**src/rtl/mem_pkg.sv**
```systemverilog
// Shared definitions for the MEM-stage data-memory access unit.
//   mem_state_t : access sequencer states
//   BE_WORD     : byte-enable pattern for a full 32-bit beat
//   byte_be()   : one-hot byte enable for a byte lane
package mem_pkg;

   typedef enum logic [1:0] {
      IDLE  = 2'd0,
      BEAT0 = 2'd1,
      BEAT1 = 2'd2,
      DONE  = 2'd3
   } mem_state_t;

   localparam logic [3:0] BE_WORD = 4'b1111;

   function automatic logic [3:0] byte_be(input logic [1:0] lane);
      return 4'b0001 << lane;
   endfunction

endpackage

```
**src/rtl/mem_load_align.sv**
```systemverilog
// Combinational load-data formatter.
//   byte_sel   in  : byte load, select lane and sign-extend to 64
//   dbl        in  : double load, assemble two 32-bit beats
//   hi_first   in  : first beat carried the high word of the double
//   lane       in  : byte lane (address bits [1:0]) for byte loads
//   first_word in  : data captured on the first beat of a double
//   rdata      in  : data of the beat completing this cycle
//   load_data  out : formatted 64-bit load value
module mem_load_align (
   input  logic        byte_sel,
   input  logic        dbl,
   input  logic        hi_first,
   input  logic [1:0]  lane,
   input  logic [31:0] first_word,
   input  logic [31:0] rdata,
   output logic [63:0] load_data
);

   logic [7:0] lane_byte;

   always_comb begin
      lane_byte = rdata[7:0];
      case (lane)
         2'd0: lane_byte = rdata[7:0];
         2'd1: lane_byte = rdata[15:8];
         2'd2: lane_byte = rdata[23:16];
         2'd3: lane_byte = rdata[31:24];
         default: lane_byte = rdata[7:0];
      endcase
   end

   always_comb begin
      load_data = '0;
      if (dbl) begin
         load_data = hi_first ? {first_word, rdata} : {rdata, first_word};
      end else if (byte_sel) begin
         load_data = {{56{lane_byte[7]}}, lane_byte};
      end else begin
         load_data = {{32{rdata[31]}}, rdata};
      end
   end

endmodule

```
**src/rtl/mem_stage_access_unit.sv**
```systemverilog
// MEM-stage access unit: turns an EXE/MEM load/store into one or two beats
// on a 32-bit req/ack data-memory bus, stalls the pipeline until done and
// presents formatted load data to MEM/WB.
//   clk, rst                 : clock, synchronous active-high reset
//   EXE_MEM_*                : pipeline register bundle (address, data, kind)
//   dmem_req/we/addr/wdata/be: beat request, held stable until dmem_ack
//   dmem_ack/rdata           : beat completion and read data (same cycle)
//   MEM_Stall                : freeze upstream stages
//   MEM_LoadData             : formatted load result
//   MEM_Misalign             : pulse when a word/double address was realigned
//
// Handshake: a beat is transferred on a rising edge where dmem_req and
// dmem_ack are both 1; dmem_req and the beat fields do not change until then,
// and dmem_ack while dmem_req is 0 has no effect.
module mem_stage_access_unit
   import mem_pkg::*;
#(
   parameter int ADDR_W          = 32,
   parameter bit DOUBLE_HI_FIRST = 1'b0
) (
   input  logic              clk,
   input  logic              rst,
   input  logic [63:0]       EXE_MEM_Result,
   input  logic [63:0]       EXE_MEM_Treg,
   input  logic [63:0]       EXE_MEM_FPTregData,
   input  logic              EXE_MEM_MemRead,
   input  logic              EXE_MEM_MemWrite,
   input  logic              EXE_MEM_Byte,
   input  logic              EXE_MEM_double,
   input  logic              EXE_MEM_FPLoadStore,
   output logic              dmem_req,
   output logic              dmem_we,
   output logic [ADDR_W-1:0] dmem_addr,
   output logic [31:0]       dmem_wdata,
   output logic [3:0]        dmem_be,
   input  logic              dmem_ack,
   input  logic [31:0]       dmem_rdata,
   output logic              MEM_Stall,
   output logic [63:0]       MEM_LoadData,
   output logic              MEM_Misalign
);

   mem_state_t        state, state_nx;
   logic [ADDR_W-1:0] addr_q;
   logic [63:0]       wdata_q;
   logic              we_q, byte_q, dbl_q;
   logic [1:0]        lane_q;
   logic [31:0]       first_q;
   logic [63:0]       load_data_q;
   logic [63:0]       aligned_data;

   logic              access, dbl_in, byte_in, misalign_in;
   logic [ADDR_W-1:0] addr_in, addr_aligned;
   logic              last_beat, hi_word_sel;

   logic unused_bits;
   assign unused_bits = ^{EXE_MEM_Result[63:ADDR_W], EXE_MEM_Treg[63:32]};

   assign access  = EXE_MEM_MemRead | EXE_MEM_MemWrite;
   assign dbl_in  = EXE_MEM_double & EXE_MEM_FPLoadStore;
   assign byte_in = EXE_MEM_Byte & ~dbl_in;
   assign addr_in = EXE_MEM_Result[ADDR_W-1:0];

   assign misalign_in  = dbl_in ? (addr_in[2:0] != 3'b000)
                                : (~byte_in & (addr_in[1:0] != 2'b00));
   // Beats are always word aligned; a double additionally starts 8-aligned.
   assign addr_aligned = dbl_in ? {addr_in[ADDR_W-1:3], 3'b000}
                                : {addr_in[ADDR_W-1:2], 2'b00};

   always_ff @(posedge clk) begin
      if (rst) begin
         state <= IDLE;
      end else begin
         state <= state_nx;
      end
   end

   always_comb begin
      state_nx = state;
      dmem_req = 1'b0;
      case (state)
         IDLE:  if (access) state_nx = BEAT0;
         BEAT0: begin
            dmem_req = 1'b1;
            if (dmem_ack) state_nx = dbl_q ? BEAT1 : DONE;
         end
         BEAT1: begin
            dmem_req = 1'b1;
            if (dmem_ack) state_nx = DONE;
         end
         DONE:  state_nx = IDLE;
         default: state_nx = IDLE;
      endcase
   end

   assign last_beat   = (state == BEAT1) | ((state == BEAT0) & ~dbl_q);
   // Which half of the double this beat carries; single-word beats use low.
   assign hi_word_sel = dbl_q & ((state == BEAT1) ^ DOUBLE_HI_FIRST);

   assign dmem_we    = dmem_req & we_q;
   assign dmem_addr  = !dmem_req ? '0 :
                       (state == BEAT1) ? addr_q + ADDR_W'(4) : addr_q;
   assign dmem_wdata = !dmem_req ? 32'd0 :
                       byte_q ? {4{wdata_q[7:0]}} :
                       hi_word_sel ? wdata_q[63:32] : wdata_q[31:0];
   assign dmem_be    = !dmem_req ? 4'd0 : byte_q ? byte_be(lane_q) : BE_WORD;

   // Released in DONE so the EXE/MEM register advances exactly once.
   assign MEM_Stall    = access & (state != DONE);
   assign MEM_Misalign = (state == IDLE) & access & misalign_in;
   assign MEM_LoadData = load_data_q;

   mem_load_align u_align (
      .byte_sel   (byte_q),
      .dbl        (dbl_q),
      .hi_first   (DOUBLE_HI_FIRST),
      .lane       (lane_q),
      .first_word (first_q),
      .rdata      (dmem_rdata),
      .load_data  (aligned_data)
   );

   always_ff @(posedge clk) begin
      if (rst) begin
         addr_q      <= '0;
         wdata_q     <= '0;
         we_q        <= 1'b0;
         byte_q      <= 1'b0;
         dbl_q       <= 1'b0;
         lane_q      <= 2'd0;
         first_q     <= '0;
         load_data_q <= '0;
      end else begin
         if ((state == IDLE) && access) begin
            addr_q  <= addr_aligned;
            wdata_q <= EXE_MEM_FPLoadStore ? EXE_MEM_FPTregData
                                           : {32'd0, EXE_MEM_Treg[31:0]};
            we_q    <= EXE_MEM_MemWrite;
            byte_q  <= byte_in;
            dbl_q   <= dbl_in;
            lane_q  <= addr_in[1:0];
         end
         if ((state == BEAT0) && dmem_ack) begin
            first_q <= dmem_rdata;
         end
         // Result becomes visible in DONE, the cycle MEM/WB captures it.
         if (dmem_req && dmem_ack && last_beat && !we_q) begin
            load_data_q <= aligned_data;
         end
      end
   end

endmodule
```
**config.mk**
```make
export PLATFORM = asap7
export DESIGN_NAME = mem_stage_access_unit
export DESIGN_NICKNAME = d
export VERILOG_FILES = /design/src/rtl/mem_pkg.sv /design/src/rtl/mem_load_align.sv /design/src/rtl/mem_stage_access_unit.sv
export SDC_FILE = /design/constraint.sdc
export NUM_CORES = 1
export LEC_CHECK = 0
export ABC_AREA = 1
export BUFFER_PORTS_ARGS = -buffer_cell BUFx2_ASAP7_75t_R
export CORE_ASPECT_RATIO = 0.8
export CORE_UTILIZATION = 40
export CORNER = TC
export DETAILED_ROUTE_END_ITERATION = 6
export GPL_ROUTABILITY_DRIVEN = 0
export PLACE_DENSITY = 0.67
export SETUP_SLACK_MARGIN = 40.0
export SYNTH_ARGS = -nofsm -noshare
export SYNTH_HDL_FRONTEND = slang
export SYNTH_SLANG_ARGS = --single-unit
export TNS_END_PERCENT = 5
```
**constraint.sdc**
```tcl
# times in ps, capacitances in fF
create_clock -name clk -period 850 [get_ports clk]
set_input_delay 0 -clock clk [delete_from_list [all_inputs] [get_ports clk]]
set_output_delay 0 -clock clk [all_outputs]
set_load 3 [all_outputs]
```
**asap7_excerpts/config.mk**
```make
# Some lines of asap7/config.mk
# A value set with ?= is a default, which the design's own settings replace.
export DONT_USE_CELLS          = *x1p*_ASAP7* *xp*_ASAP7*
export DONT_USE_CELLS          += SDF* ICG*
export IO_PLACER_H             ?= M4
export IO_PLACER_V             ?= M5
export MIN_ROUTING_LAYER       ?= M2
export MIN_CLK_ROUTING_LAYER   ?= M4
export MAX_ROUTING_LAYER       ?= M7
```
**asap7_excerpts/tech.lef**
```lef
# Some lines of asap7/lef/asap7_tech_1x_201209.lef
LAYER M1
  TYPE ROUTING ;
  DIRECTION VERTICAL ;
  PITCH 0.036 ;
  WIDTH 0.018 ;
END M1
LAYER M2
  TYPE ROUTING ;
  DIRECTION HORIZONTAL ;
  WIDTH 0.018 ;
  PITCH 0.045 0.036 ;
END M2
LAYER M3
  TYPE ROUTING ;
  DIRECTION VERTICAL ;
  PITCH 0.036 ;
  WIDTH 0.018 ;
END M3
LAYER M4
  TYPE ROUTING ;
  DIRECTION HORIZONTAL ;
  PITCH 0.048 ;
  WIDTH 0.024 ;
END M4
LAYER M5
  TYPE ROUTING ;
  DIRECTION VERTICAL ;
  PITCH 0.048 ;
  WIDTH 0.024 ;
END M5
LAYER M6
  TYPE ROUTING ;
  DIRECTION HORIZONTAL ;
  PITCH 0.064 ;
  WIDTH 0.032 ;
END M6
LAYER M7
  TYPE ROUTING ;
  DIRECTION VERTICAL ;
  PITCH 0.064 ;
  WIDTH 0.032 ;
  TYPE ROUTING ;
  DIRECTION VERTICAL ;
END M7
# Some lines of asap7/lef/asap7sc7p5t_28_R_1x_220121a.lef
SITE asap7sc7p5t
  CLASS CORE ;
  SIZE 0.054 BY 0.270 ;
END asap7sc7p5t
```
**asap7_excerpts/setRC.tcl**
```tcl
# Some lines of asap7/setRC.tcl
# kohm/um and fF/um, for estimates until the routed wires are extracted.
set_layer_rc -layer M2 -resistance 4.62311E-02 -capacitance 1.84542E-01
set_layer_rc -layer M3 -resistance 3.63251E-02 -capacitance 1.53955E-01
set_layer_rc -layer M4 -resistance 2.03083E-02 -capacitance 1.89434E-01
set_layer_rc -layer M5 -resistance 1.93005E-02 -capacitance 1.71593E-01
set_layer_rc -layer M6 -resistance 1.18619E-02 -capacitance 1.76146E-01
set_layer_rc -layer M7 -resistance 1.25311E-02 -capacitance 1.47030E-01
set_wire_rc -signal -resistance 3.23151E-02 -capacitance 1.73323E-01
set_wire_rc -clock -resistance 5.13971E-02 -capacitance 1.44549E-01
```
**asap7_excerpts/cells.lib**
```liberty
/* Parts of the Liberty data used for synthesis and timing (excerpt, values as in the source).
   Cells: for some kinds of gate, the type with the most instances after synthesis (run 1). It also
   covers part of the worst setup path after synthesis (run 1). Delay tables are given for some arcs
   of that path. Units and nominal conditions, the same in each file, are given once. Everything
   else is left out. */
/* asap7/lib/NLDM/asap7sc7p5t_AO_RVT_TT_nldm_211120.lib.gz */
library (asap7sc7p5t_AO_RVT_TT_nldm_211120) {
  delay_model : table_lookup;
  capacitive_load_unit (1,ff);
  leakage_power_unit : "1pW";
  time_unit : "1ps";
  voltage_unit : "1V";
  input_threshold_pct_fall : 50;
  input_threshold_pct_rise : 50;
  nom_temperature : 25;
  nom_voltage : 0.7;
  output_threshold_pct_fall : 50;
  output_threshold_pct_rise : 50;
  slew_lower_threshold_pct_fall : 10;
  slew_lower_threshold_pct_rise : 10;
  slew_upper_threshold_pct_fall : 90;
  slew_upper_threshold_pct_rise : 90;
  operating_conditions (PVT_0P7V_25C) {
    process : 1;
    temperature : 25;
    voltage : 0.7;
  }
  lu_table_template (delay_template_7x7_x1) {
    variable_1 : input_net_transition;
    variable_2 : total_output_net_capacitance;
  }
  cell (AO21x1_ASAP7_75t_R) {
    area : 0.08748;
    leakage_power () {
      value : 121.333;
    }
    pin (Y) {
      direction : output;
      function : "(A1 * A2) + (B)";
    }
    pin (A1) {
      direction : input;
      capacitance : 0.556025;
      rise_capacitance : 0.556025;
      fall_capacitance : 0.547479;
    }
    pin (A2) {
      direction : input;
      capacitance : 0.57002;
      rise_capacitance : 0.57002;
      fall_capacitance : 0.56961;
    }
    pin (B) {
      direction : input;
      capacitance : 0.570737;
      rise_capacitance : 0.56451;
      fall_capacitance : 0.570737;
    }
  }
  cell (AOI21x1_ASAP7_75t_R) {
    area : 0.11664;
    pin (Y) {
      direction : output;
      function : "(!A1 * !B) + (!A2 * !B)";
      timing () {
        related_pin : "A2";
        timing_sense : negative_unate;
        timing_type : combinational;
        cell_rise (delay_template_7x7_x1) {
          index_1 ("5, 10, 20, 40, 80, 160, 320");
          index_2 ("0.36, 0.72, 1.44, 2.88, 5.76, 11.52, 23.04");
          values ( \
            "8.81627, 10.2534, 13.0825, 18.6841, 29.846, 52.1161, 96.6249", \
            "10.205, 11.6247, 14.4887, 20.0967, 31.2791, 53.5571, 98.0454", \
            "12.4691, 14.1163, 17.1697, 22.8172, 33.9947, 56.2696, 100.784", \
            "15.6743, 17.6764, 21.3561, 27.8388, 39.3208, 61.6117, 106.311", \
            "20.0445, 22.7222, 27.3163, 35.4464, 48.9634, 72.4076, 117.14", \
            "26.1347, 29.6034, 35.6474, 46.218, 63.007, 91.2883, 138.723", \
            "35.3782, 39.8761, 47.9934, 61.3944, 83.2175, 118.549, 175.997" \
          );
        }
      }
    }
    pin (A1) {
      direction : input;
      capacitance : 1.11252;
      rise_capacitance : 1.09883;
      fall_capacitance : 1.11252;
    }
    pin (A2) {
      direction : input;
      capacitance : 0.963289;
      rise_capacitance : 0.963289;
      fall_capacitance : 0.962465;
    }
    pin (B) {
      direction : input;
      capacitance : 1.13437;
      rise_capacitance : 1.13437;
      fall_capacitance : 1.1324;
    }
  }
}
/* asap7/lib/NLDM/asap7sc7p5t_INVBUF_RVT_TT_nldm_220122.lib.gz */
library (asap7sc7p5t_INVBUF_RVT_TT_nldm_211120) {
  cell (INVx1_ASAP7_75t_R) {
    area : 0.04374;
    leakage_power () {
      value : 51.1588;
    }
    pin (Y) {
      direction : output;
      function : "!A";
    }
    pin (A) {
      direction : input;
      capacitance : 0.619928;
      rise_capacitance : 0.619928;
      fall_capacitance : 0.619647;
    }
  }
}
/* asap7/lib/NLDM/asap7sc7p5t_SEQ_RVT_TT_nldm_220123.lib */
library (asap7sc7p5t_SEQ_RVT_TT_nldm_220123) {
  cell (DFFHQNx1_ASAP7_75t_R) {
    area : 0.2916;
    leakage_power () {
      value : 229.737;
    }
    pin (QN) {
      direction : output;
      function : "IQN";
    }
    pin (CLK) {
      direction : input;
      capacitance : 0.474736;
      rise_capacitance : 0.474467;
      fall_capacitance : 0.474736;
    }
    pin (D) {
      direction : input;
      capacitance : 0.558822;
      rise_capacitance : 0.558822;
      fall_capacitance : 0.555706;
    }
    ff (IQN,IQNN) {
      clocked_on : "CLK";
      next_state : "!D";
    }
  }
}
/* asap7/lib/NLDM/asap7sc7p5t_SIMPLE_RVT_TT_nldm_211120.lib.gz */
library (asap7sc7p5t_SIMPLE_RVT_TT_nldm_211120) {
  lu_table_template (delay_template_7x7_x1) {
    variable_1 : input_net_transition;
    variable_2 : total_output_net_capacitance;
  }
  cell (NAND2x1_ASAP7_75t_R) {
    area : 0.08748;
    leakage_power () {
      value : 91.2355;
    }
    pin (Y) {
      direction : output;
      function : "(!A) + (!B)";
    }
    pin (A) {
      direction : input;
      capacitance : 0.990183;
      rise_capacitance : 0.990183;
      fall_capacitance : 0.953971;
    }
    pin (B) {
      direction : input;
      capacitance : 0.990331;
      rise_capacitance : 0.988843;
      fall_capacitance : 0.990331;
    }
  }
  cell (NOR2x1_ASAP7_75t_R) {
    area : 0.08748;
    pin (Y) {
      direction : output;
      function : "(!A * !B)";
      timing () {
        related_pin : "B";
        timing_sense : negative_unate;
        timing_type : combinational;
        cell_rise (delay_template_7x7_x1) {
          index_1 ("5, 10, 20, 40, 80, 160, 320");
          index_2 ("0.72, 1.44, 2.88, 5.76, 11.52, 23.04, 46.08");
          values ( \
            "8.21993, 11.1629, 16.8677, 28.0452, 50.4656, 95.2178, 184.709", \
            "9.71345, 12.7294, 18.3724, 29.6078, 52.0548, 96.8005, 186.4", \
            "12.2779, 15.8252, 21.623, 32.8967, 55.2697, 99.886, 189.438", \
            "15.6756, 20.4139, 27.8606, 39.4473, 61.8779, 106.531, 195.971", \
            "19.9003, 26.358, 36.3008, 51.8688, 75.5422, 120.47, 208.914", \
            "25.2662, 33.8815, 47.4124, 68.0857, 99.8104, 147.629, 237.408", \
            "31.9081, 43.0836, 61.2083, 89.1961, 132.093, 195.567, 292.277" \
          );
        }
      }
    }
    pin (A) {
      direction : input;
      capacitance : 1.00136;
      rise_capacitance : 0.963743;
      fall_capacitance : 1.00136;
    }
    pin (B) {
      direction : input;
      capacitance : 1.01718;
      rise_capacitance : 1.01718;
      fall_capacitance : 1.01471;
    }
  }
}
```
Word level (Yosys, flattened, before mapping)
Cells that the tools add are included.
{"block": "op_classes", "addsub": 1, "eq_ne": 10, "n_shift": 1, "muxes": 19, "n_bitwise": 14, "reduce_logical": 12}
{"op": "64-bit 2-to-1 mux", "count": 3}
{"op": "32-bit 2-to-1 mux", "count": 5}
{"op": "32-bit by 3-bit adder with 32-bit output, second input constant", "count": 1}
{"op": "8-bit one-hot mux with 4 select lines", "count": 1}
{"op": "1-bit AND", "count": 9}
{"op": "2-bit == test, second input constant", "count": 4}
{"op": "4-bit 2-to-1 mux", "count": 2}
{"op": "2-bit != test, second input constant", "count": 4}
{"op": "2-bit one-hot mux with 4 select lines", "count": 1}
{"op": "2-bit 2-to-1 mux", "count": 3}
{"op": "1-bit logical AND", "count": 5}
{"op": "2-bit by 1-bit == test with 1-bit output, second input constant", "count": 2}
{"op": "2-bit logical NOT", "count": 2}
{"op": "1-bit by 2-bit left shift with 4-bit output, first input constant", "count": 1}
{"op": "1-bit 2-to-1 mux", "count": 3}
{"op": "3-bit 2-to-1 mux", "count": 1}
{"op": "1-bit NOT", "count": 3}
{"op": "3-bit AND reduction", "count": 1}
{"op": "3-bit nonzero test", "count": 1}
{"op": "1-bit OR", "count": 2}
{"op": "2-bit nonzero test", "count": 1}
{"op": "2-bit OR reduction", "count": 1}
{"op": "1-bit logical NOT", "count": 1}
{"block": "totals", "register_bits": 199, "in_bits": 232, "output_inout_bits": 136, "elab_cells": 66}

Longest topological paths before layout
Gate-level depths: netlist (run 1).
{"block": "depth", "word_depth": 7, "ltp_mapped": 11, "ltp_nobuf": 8}

Modules after synthesis
A second synthesis (run 1) with hierarchy kept.
{"block": "unflattened", "hier_cells": 1707, "area_unflattened_um2": 189.861}
{"mod": "mem_stage_access_unit", "n_inst": 1, "cells_each": 1346, "area_per_inst_um2": 157.377, "seq_area_each_um2": 57.445}
{"mod": "mem_load_align", "n_inst": 1, "cells_each": 361, "area_per_inst_um2": 32.484, "seq_area_each_um2": 0.000}

Least setup slack after synthesis (run 1)
OpenSTA, ideal clock, no wires.
{"block": "synth_timing", "kind": "reg2reg", "startpoint": "register lane_q[1]", "endpoint": "register load_data_q[53] (netlist: MEM_LoadData[53])", "setup_time_ps": 21.2, "t_arrival_ps": 274.2, "required_time_ps": 828.8, "path_slack_ps": 554.6, "stages_incl_launch_ff": 8, "n_path_buf": 1, "synth_period_minus_slack_ps": 295.4, "cell_sequence": "DFFHQNx1 -> INVx3 -> NOR2x1 -> AOI22x1 -> AOI21x1 -> OAI21x1 -> BUFx2 -> AOI21x1"}
{"block": "synth_between", "elab_chain_cells": 4, "elab_cells_between_ends": 7, "cone_classes": "eq/ne (3); mux (3); reduce/logical (1)"}
{"item": "start, declared", "line": "mem_stage_access_unit.sv:47", "rtl": "logic [1:0] lane_q;"}
{"item": "start signal, assigned", "line": "mem_stage_access_unit.sv:141", "rtl": "lane_q <= addr_in[1:0];"}
{"item": "2-bit == test (tied with other cells)", "line": "mem_load_align.sv:23", "rtl": "case (lane)"}
{"item": "8-bit one-hot mux with 4 select lines *", "line": "mem_load_align.sv:23"}
{"item": "64-bit 2-to-1 mux *", "line": "mem_load_align.sv:36", "rtl": "end else if (byte_sel) begin"}
{"item": "64-bit 2-to-1 mux *", "line": "mem_load_align.sv:34", "rtl": "if (dbl) begin"}
{"item": "end signal, assigned", "line": "mem_stage_access_unit.sv:148", "rtl": "load_data_q <= aligned_data;"}
{"item": "end, declared", "line": "mem_stage_access_unit.sv:49", "rtl": "logic [63:0] load_data_q;"}
Every way passes the cells marked *; elsewhere a longest branch is shown, timed or not.
A chain may end at the register's enable or synchronous reset.

Final worst setup path (run 1)
{"block": "layout_timing", "startpoint": "register dbl_q", "endpoint": "output dmem_wdata[9]"}
{"block": "layout_between", "elab_chain_cells": 4}
{"item": "start, declared", "line": "mem_stage_access_unit.sv:46", "rtl": "logic we_q, byte_q, dbl_q;"}
{"item": "start signal, assigned", "line": "mem_stage_access_unit.sv:140", "rtl": "dbl_q <= dbl_in;"}
{"item": "1-bit AND", "line": "mem_stage_access_unit.sv:98", "rtl": "assign hi_word_sel = dbl_q & ((state == BEAT1) ^ DOUBLE_HI_FIRST);"}
{"item": "32-bit 2-to-1 mux", "line": "mem_stage_access_unit.sv:105", "rtl": "hi_word_sel ? wdata_q[63:32] : wdata_q[31:0];"}
{"item": "32-bit 2-to-1 mux", "line": "mem_stage_access_unit.sv:104", "rtl": "byte_q ? {4{wdata_q[7:0]}} :"}
{"item": "32-bit 2-to-1 mux", "line": "mem_stage_access_unit.sv:103", "rtl": "assign dmem_wdata = !dmem_req ? 32'd0 :"}
{"item": "end, declared", "line": "mem_stage_access_unit.sv:34", "rtl": "output logic [31:0] dmem_wdata,"}
Every way passes these cells.

Use of the excerpt's cells after synthesis (run 1)
{"cell": "INVx1", "count": 226, "area_um2": 9.885}
{"cell": "AO21x1", "count": 218, "area_um2": 19.071}
{"cell": "DFFHQNx1", "count": 197, "area_um2": 57.445}
{"cell": "AOI21x1", "count": 145, "area_um2": 16.913}
{"cell": "NAND2x1", "count": 132, "area_um2": 11.547}
{"cell": "NOR2x1", "count": 71, "area_um2": 6.211}
{"cell": "other types (23)", "count": 449, "area_um2": 47.312}
{"cell": "total", "count": 1438, "area_um2": 168.384}

Slew, load and delay along the worst setup path after synthesis (run 1)
OpenSTA, ideal clock, no wires.
{"block": "synth_launch", "kind": "reg2reg", "launch_clock_arrival_ps": 0.0}
{"cell": "DFFHQNx1", "pins": "CLK->QN", "edges": "rise->rise", "in_slew_ps": 0.0, "fanout": 4, "output_load_fF": 4.18, "cell_delay_ps": 64.0, "t_out_ps": 64.0}
{"cell": "INVx3", "pins": "A->Y", "edges": "rise->fall", "in_slew_ps": 47.8, "fanout": 8, "output_load_fF": 5.14, "cell_delay_ps": 20.0, "t_out_ps": 84.0}
{"cell": "NOR2x1", "pins": "B->Y", "edges": "fall->rise", "in_slew_ps": 22.4, "fanout": 9, "output_load_fF": 8.06, "cell_delay_ps": 42.6, "t_out_ps": 126.6}
{"cell": "AOI22x1", "pins": "A1->Y", "edges": "rise->fall", "in_slew_ps": 73.3, "fanout": 1, "output_load_fF": 0.96, "cell_delay_ps": 17.9, "t_out_ps": 144.5}
{"cell": "AOI21x1", "pins": "A2->Y", "edges": "fall->rise", "in_slew_ps": 23.0, "fanout": 7, "output_load_fF": 6.24, "cell_delay_ps": 36.6, "t_out_ps": 181.2}
{"cell": "OAI21x1", "pins": "A2->Y", "edges": "rise->fall", "in_slew_ps": 61.8, "fanout": 6, "output_load_fF": 4.68, "cell_delay_ps": 31.4, "t_out_ps": 212.6}
{"cell": "BUFx2", "pins": "A->Y", "edges": "fall->fall", "in_slew_ps": 40.7, "fanout": 10, "output_load_fF": 9.62, "cell_delay_ps": 45.4, "t_out_ps": 258.0}
{"cell": "AOI21x1", "pins": "A2->Y", "edges": "fall->rise", "in_slew_ps": 36.7, "fanout": 1, "output_load_fF": 0.56, "cell_delay_ps": 16.2, "t_out_ps": 274.2}
{"block": "synth_capture", "t_arrival_ps": 274.2, "required_time_ps": 828.8, "path_slack_ps": 554.6}

==> flow_summary.ini, run 1 <==
[power]
power_density_nw_per_um2 = 5300
power_leakage_nw = 205
peakVddDrop_v = 0.00227

[global_route]
track_usage_pct = 11.2
grt_first_pass_wirelength_mm = 7.25
gr-total-overflow = 0
grt_max_degree = 88
grt_pass1_vias = 14300

[sta]
hold_violations = 0
finalSetupViolCount = 0
fin_setup_tns_ps = 0
slew_violations = 0
tightest_slew_ps = 313
fin_skew_ps = 7.14
post-route-period-util_pct = 70.8
whs_ps = 0.736
finalCriticalPeriod_ps = 602
relSlewSlack_pct = 2.28
fmax_mhz = 1660
rsz0062_at_grt = false

[worst_setup_path]
slowest_delay_ps = 133
critPathSlowestCell = INVx1
cp-start-kind = flip-flop
rrSetupSlack_ps = 298
crit_path_max_fanout = 41
cp.buffers_inverters = 3
critPathCaptureType = output pin
path_delay_family = buffers and inverters
arrival_ps = 602
crit_chain = INVx2, AND3x1, INVx1, AO21x1, AOI21x1, BUFx2
cp_data_required_time_ps = 850
criticalPathCategory = reg2out

[status]
status = finished, final reports clean

[route]
drt_iter0_drc = 292
dr.pass1.iters = 6
drcViolationCount = 0
num_vias = 16000
wl_m4_um = 594
viasPerCell = 6.93
routedWlPerCell_um = 2.14
wl_mm = 4.94
wl_m2_mm = 1.82
ant_nets = 0
route.m3.wl_mm = 2.33

[layout]
areaGrowthSynthToFinish_pct = 37.2
finalNetCount = 2398
layout-drive-gt1-share_pct = 50.2
regArea_um2 = 57.5
fill_cells = 1973
antennaDiodeCount = 0
multi_input_area_um2 = 92.1

[clock_network]
clkTransAtPathRegs_ps = 14
clock-root-buffer = BUFx8
max-clock-path-buffers = 2
holdBufCountCts = 362
cts_buffers = 17
cts_tree = done
clkSinkCount = 197
cts_max_level = 4
insertion_delay_ps = 83
cts_setup_buffers = 0
ctsResizeCount = 0

[yosys]
syn_avg_cell_area_um2 = 0.117
synth_cell_types = 29
syn_inst = 1438
synth.cell_area_um2 = 168
synth_area_leader_cell = DFFHQNx1
yosysWarnings = 1
ys_ff_latch = 197
yosysSeqAreaShare_pct = 34.1
synth_area_leaders = DFFHQNx1 (34%), AO21x1 (11%), AOI21x1 (10%), NAND2x1 (6.9%), OA21x2 (6.7%)
synth_top_area_share_pct = 34.1

[die]
die_area_um2 = 508
start_util_pct = 40.7
rows = 67
die_h_um = 20.4
num_io_pins = 368
placeableCoreArea_um2 = 414
die_width_um = 24.9

[min_path]
hp-class = in2reg

[placed_design]
port-buffer-count = 301
hpwl_mm = 3.13

[flow_run]
drv_cap = 0
Yosys cell counts:
master	number
AND2x2	19
AND3x1	20
AND4x1	1
AO21x1	218
AOI211x1	14
AOI21x1	145
AOI22x1	4
BUFx2	97
BUFx3	10
BUFx4f	1
BUFx6f	4
DFFHQNx1	197
INVx1	226
INVx3	4
MAJx2	1
NAND2x1	132
NAND3x1	9
NOR2x1	71
NOR2x2	2
NOR3x1	10
OA211x2	87
OA21x2	111
OAI21x1	14
OAI22x1	24
OR2x2	9
OR3x1	2
OR4x1	1
TIELOx1	1
XOR2x2	4
metrics by stage:
step                area, um2  total power, mW  utilization, %  std cells  worst slack (ps)
global route              231             1.26            55.8       2311               229
finish                    231             1.22            55.8       2311               248
global placement          187            0.885            45.1       1774               317
floorplan                 168            0.801               -       1439               555
CTS                       220             1.21            53.2       2166               252
detailed placement        187            0.887            45.1       1774               317
cells in the final DEF, fill, tap and decap left out, types with 24 or more instances in the layout:
| cell | n |
|---|---|
| AO21x1 | 218 |
| OA21x2 | 111 |
| OA211x2 | 87 |
| AOI21x1 | 145 |
| NAND2x1 | 132 |
| DFFHQNx1 | 195 |
| BUFx2 | 809 |
| INVx1 | 223 |
| OAI22x1 | 24 |
| NOR2x1 | 71 |
worst register-to-register path, delay by kind of cell, from the launching register on:
family | cells | stage delay [ps]
buffers and inverters | 4 | 254
AND/OR/NAND/NOR | 2 | 58
flip-flops | 1 | 80
AO/OA/AOI/OAI | 3 | 139
sequential cells by signal, indices dropped and copies added (netlist names), 2 cells and up:
register      flops
MEM_LoadData     64
addr_q           30
first_q          32
lane_q            2
state             2
wdata_q          64
where the power goes:
part           internal (mW)  switching (mW)  total, mW
Sequential             0.378          0.0438      0.421
Clock                  0.164           0.113      0.277
Combinational          0.238           0.287      0.526
Total                  0.780           0.444       1.22
path summary, 6_finish.rpt:
path | cells after the start | start | endpoint
hold reg to reg | 3 | first_q[8]$_SDFFE_PP0P_ | MEM_LoadData[8]$_SDFFE_PP0P_
setup reg to reg | 9 | state[0]$_SDFFE_PP0P_ | MEM_LoadData[23]$_SDFFE_PP0P_
hold / removal | 4 | rst | wdata_q[26]$_SDFFE_PP0P_
setup / recovery | 6 | dbl_q$_SDFFE_PP0P_ | dmem_wdata[9]
layout make-up:
type	instances	area share (%)
multi-input cells	898	39.8
repair buffers	820	26.0
flip-flops and latches	197	24.9
inverters	230	4.43
clock buffers	26	2.87
well taps	134	1.69
clock inverters	4	0.259
tie cells	2	0.0379
cells by family (layout without fill, tap and decap cells):
family,count (synthesis),after routing,synth area share (%)
AO/OA/AOI/OAI,617,617,39.0
other,1,2,0.0260
flip-flops,197,197,34.1
AND/OR/NAND/NOR,276,276,15.2
buffers and inverters,342,1080,11.2
XOR/XNOR,4,4,0.381
adder cells (fa/ha/maj),1,1,0.0779
routing by layer:
metal	GRT usage [%]	up-vias	part of all wire, %
M5	3.05	0	3.9
M1	-	6226	-
M4	4.85	231	12
M6	0	0	0
M3	21.2	1140	47
M2	25.5	8407	37
M7	0	-	0
(Power assumes the default switching activity.)
==> inputs of run 2 (changes only) <==
==> constraint.sdc (replaced) <==
# times in ps, capacitances in fF
create_clock -name clk -period 625 [get_ports clk]
set_input_delay 0 -clock clk [delete_from_list [all_inputs] [get_ports clk]]
set_output_delay 0 -clock clk [all_outputs]
set_load 3 [all_outputs]
==> run 2 against run 1 <==
  * The run now ends with hold timing unresolved
  * Flip-flop and latch count stayed put
  * Non-clock buffer count up 13
  * First-iteration DRC count down 3.8%
  * Setup slack worse by 160 ps
==> flow_summary.ini, run 2 (synthesis gave the netlist of run 1 again) <==
[status]
status = complete, but fails checks
violations = hold timing

[placed_design]
pre_cts_slack_ps = 172
hpwl_mm = 3.15
port-buffer-count = 301
dp_cells = 1775

[global_route]
gr-total-overflow = 0
grt_first_pass_wirelength_mm = 7.32
track_usage_pct = 11.3
grt_pass1_vias = 14600
grt_max_degree = 87

[worst_setup_path]
criticalPathCategory = reg2out
crit_chain = INVx3, NOR2x2, INVx3, AND2x2, INVx1, OA211x2, BUFx2
path_delay_family = buffers and inverters
slowest_delay_ps = 98
critPathCaptureType = output pin
cpMostUsedCell = INVx3
cp.buffers_inverters = 4
arrival_ps = 535
cp_data_required_time_ps = 625
cp-start-kind = flip-flop
crit_path_max_fanout = 23
rrSetupSlack_ps = 169
critPathSlowestCell = INVx1

[layout]
layout_commonest_cell = BUFx2
layout-drive-gt1-share_pct = 50.5
fin_cells = 2326
finalNetCount = 2411
mostFrequentLayoutCells = BUFx2 (819), INVx1 (223), AO21x1 (218), DFFHQNx1 (195), AOI21x1 (145)
fill_cells = 2039
antennaDiodeCount = 0
areaGrowthSynthToFinish_pct = 38.5

[clock_network]
cts_max_level = 4
clkTransAtPathRegs_ps = 16
max-clock-path-buffers = 2
insertion_delay_ps = 83
ctsResizeCount = 0
clkSinkCount = 197
cts_setup_buffers = 0
cts_buffers = 17
cts_tree = done
clock-root-buffer = BUFx8
holdBufCountCts = 362

[min_path]
hp-class = in2reg

[route]
ant_nets = 0
num_vias = 15900
drcViolationCount = 0
wl_mm = 5.03
routedWlPerCell_um = 2.16
viasPerCell = 6.86
drt_iter0_drc = 281
dr.pass1.iters = 4

[die]
rows = 67
num_io_pins = 368
placeableCoreArea_um2 = 414
die_area_um2 = 508
die_width_um = 24.9
start_util_pct = 40.7
die_h_um = 20.4

[power]
power_leakage_nw = 207
finalPower_mw = 1.71
power_density_nw_per_um2 = 7320
peakVddDrop_v = 0.00288

[sta]
relSlewSlack_pct = 10.1
finalSetupViolCount = 0
fin_skew_ps = 7.35
post-route-period-util_pct = 85.6
whs_ps = -2.36
fin_setup_tns_ps = 0
tightest_slew_ps = 288
hold_violations = 4
slew_violations = 0
fin_ws_ps = 90.2
fmax_mhz = 1870
finalCriticalPeriod_ps = 535
rsz0062_at_grt = false

[flow_run]
drv_cap = 0
-- run 2: final timing paths --
kind,start,end,depth (start not counted)
worst max-delay path,state[0]$_SDFFE_PP0P_,dmem_wdata[4],7
worst min-delay path,EXE_MEM_MemRead,byte_q$_SDFFE_PP0P_,5
worst max register to register,state[0]$_SDFFE_PP0P_,addr_q[13]$_SDFFE_PP0P_,7
worst min register to register,first_q[7]$_SDFFE_PP0P_,MEM_LoadData[7]$_SDFFE_PP0P_,3
-- run 2: layout make-up --
cell class | instances | area, um2 | area share (%)
multi-input cells | 898 | 92.1 | 39.5
repair buffers | 833 | 61.0 | 26.2
inverters | 230 | 10.2 | 4.39
clock buffers | 24 | 7.13 | 3.06
clock inverters | 8 | 1.24 | 0.532
tie cells | 2 | 0.0875 | 0.0375
flip-flops and latches | 197 | 57.5 | 24.7
well taps | 134 | 3.91 | 1.68
-- run 2: routing by layer --
layer | global-route usage, % | vias up | routed length (um)
M7 | 0 | - | 0
M6 | 0 | 0 | 0
M5 | 3.31 | 0 | 214
M4 | 4.41 | 221 | 561
M3 | 21.9 | 1048 | 2410
M2 | 25.7 | 8423 | 1850
M1 | - | 6254 | -
-- run 2: report_power, final --
group	total, mW	internal [mW]	switching (mW)
sequential	0.577	0.513	0.0640
combinational	0.714	0.327	0.386
clock	0.416	0.250	0.166
-- run 2: worst register-to-register path, stage by stage, from the launching register on --
cell	delay [ps]
DFFHQNx1	77
NAND2x1	32
NOR2x1	42
INVx3	96
BUFx3	122
NAND2x1	23
OA211x2	38
BUFx2	21
-- run 2: metrics by stage --
step	utilization, %	area (um2)
after floorplan	-	168
after global placement	45.1	187
after detailed placement	45.1	187
after CTS	53.5	222
after global routing	56.3	233
final	56.3	233
==> inputs of run 3 (changes only) <==
--- a/config.mk
+++ b/config.mk
@@ -8,11 +8,11 @@
 export ABC_AREA = 1
 export BUFFER_PORTS_ARGS = -buffer_cell BUFx2_ASAP7_75t_R
 export CORE_ASPECT_RATIO = 0.8
-export CORE_UTILIZATION = 40
+export CORE_UTILIZATION = 50
 export CORNER = TC
 export DETAILED_ROUTE_END_ITERATION = 6
 export GPL_ROUTABILITY_DRIVEN = 0
-export PLACE_DENSITY = 0.67
+export PLACE_DENSITY = 0.79
 export SETUP_SLACK_MARGIN = 40.0
 export SYNTH_ARGS = -nofsm -noshare
 export SYNTH_HDL_FRONTEND = slang
==> run 3 against run 2 <==
  * The run now ends clean
  * First-iteration DRC count is 35% higher
  * Sequential share of layout area down 0.52 points
  * Utilization rose by 16 points
  * Clock power shrank 20%
  * Fmax shrank 2.0%
  * Largest cell class unchanged
  * Largest power group unchanged
  * Highest routed layer is now M7
==> flow_summary.ini, run 3 (synthesis gave the netlist of run 1 again) <==
[global_route]
grt_max_degree = 88
grt_first_pass_wirelength_mm = 7.29
gr-total-overflow = 0
use_m4_pct = 4.56
track_usage_pct = 13.5
m3_usage_pct = 27.5
grt_pass1_vias = 14600
top_usage_layer = M2
gr-usage-m2_pct = 29.3

[worst_setup_path]
r2r_start = lane_q[0]$_SDFFE_PP0P_
r2r_end = MEM_LoadData[54]$_SDFFE_PP0P_
arrival_ps = 546
crit_start = state[1]$_SDFFE_PP0P_
crit_end = dmem_wdata[23]
criticalPathCategory = reg2out
cp-start-kind = flip-flop
crit_path_max_fanout = 26
cp_data_required_time_ps = 625
rrSetupSlack_ps = 164
critPathCaptureType = output pin
r2r_cells = 7

[sta]
finalSetupViolCount = 0
fin_setup_tns_ps = 0
fin_skew_ps = 5.80
rsz0062_at_grt = false
hold_violations = 0
fmax_mhz = 1830
finalCriticalPeriod_ps = 546
tightest_slew_ps = 259
relSlewSlack_pct = 19.1
post-route-period-util_pct = 87.3
slew_violations = 0

[clock_network]
cts_tree = done
clkTransAtPathRegs_ps = 17
insertion_delay_ps = 87
cts_buffers = 17
max-clock-path-buffers = 2
cts_max_level = 4
clkSinkCount = 197
clock-root-buffer = BUFx4

[power]
peakVddDrop_v = 0.00324
power_density_nw_per_um2 = 6980
power_leakage_nw = 213

[die]
die_area_um2 = 415
die_h_um = 18.4
num_io_pins = 368
rows = 60
start_util_pct = 50.8
die_width_um = 22.5
placeableCoreArea_um2 = 332

[placed_design]
hpwl_mm = 3.02
port-buffer-count = 301
dp_cells = 1761

[layout]
areaGrowthSynthToFinish_pct = 41.5
layout_commonest_cell = BUFx2
antennaDiodeCount = 0
regArea_um2 = 57.5
finalNetCount = 2518
layout-drive-gt1-share_pct = 52.7
fin_cells = 2416
mostFrequentLayoutCells = BUFx2 (928), INVx1 (223), AO21x1 (218), DFFHQNx1 (195), AOI21x1 (145)
multi_input_area_um2 = 92.1
fill_cells = 1405

[status]
status = finished, final reports clean

[route]
drt_iter0_drc = 380
wl_mm = 5.43
drcViolationCount = 0
dr.pass1.iters = 4
num_vias = 17200
routedWlPerCell_um = 2.25
ant_nets = 0
viasPerCell = 7.11

[flow_run]
drv_cap = 0

[min_path]
hp-class = in2reg
[run 3: cell types whose count changed in the layout (fill, tap and decap cells not counted), moves of 2 or more]
| cell | previous run | this run |
|---|---|---|
| BUFx2 | 819 | 928 |
| CKINVDCx5p33 | 2 | 0 |
| BUFx16f | 16 | 0 |
| BUFx6f | 1 | 3 |
| BUFx3 | 14 | 12 |
| INVx5 | 3 | 0 |
| BUFx10 | 1 | 16 |
[run 3: report_power, final]
| part | internal, mW | switching, mW |
|---|---|---|
| combinational | 0.350 | 0.406 |
| clock | 0.191 | 0.140 |
| sequential | 0.511 | 0.0644 |
[run 3: worst min-delay path by stage]
stage                                       from  slack (ps)  cells past startpoint                       endpoint
after floorplan               EXE_MEM_Result[10]          11                      1        addr_q[10]$_SDFFE_PP0P_
after global placement        EXE_MEM_Result[17]          28                      2        addr_q[17]$_SDFFE_PP0P_
after detailed placement      EXE_MEM_Result[26]          27                      2        addr_q[26]$_SDFFE_PP0P_
after CTS                         dmem_rdata[31]         -42                      4  MEM_LoadData[63]$_SDFFE_PP0P_
after global routing      EXE_MEM_FPTregData[10]         0.4                      7       wdata_q[10]$_SDFFE_PP0P_
final                     EXE_MEM_FPTregData[10]           6                      7       wdata_q[10]$_SDFFE_PP0P_
[run 3: timing repair]
action	4_1_cts	5_1_grt
setup buffers	0	0
hold endpoints to repair	195	137
gates resized for setup	0	0
hold buffers	359	267
[run 3: critical path, cell delays in order (launching register included)]
cell and delay (ps):
DFFHQNx1 75, INVx1 37, AND3x1 110, INVx1 129
AO21x1 49, AOI21x1 17, BUFx2 33
[run 3: final cells by class]
| class | instances | area share [%] |
|---|---|---|
| timing repair buffer | 940 | 28.9 |
| tie | 2 | 0.0367 |
| inverter | 230 | 4.30 |
| sequential | 197 | 24.1 |
| clock inverter | 2 | 0.0918 |
| tap | 120 | 1.47 |
| clock buffer | 27 | 2.39 |
| multi-input combinational | 898 | 38.7 |
[run 3: metrics by stage]
stage	utilization (%)	hold WS (ps)	setup WS, ps	area (um2)	power [mW]
after CTS	66.0	-41.8	81.5	219	1.59
final	71.8	5.55	79.3	238	1.66
after global placement	56.3	27.5	178	187	1.20
after floorplan	-	10.8	330	168	1.09
after detailed placement	56.3	27.5	177	187	1.20
after global routing	71.8	0.415	54.6	238	1.70
[run 3: metal layers]
metal  routed length, um  up-vias
M7                    10        -
M5                   320        4
M3                  2720     1510
M2                  1690     8867
M4                   686      316
M6                     0        4
M1                     -     6465
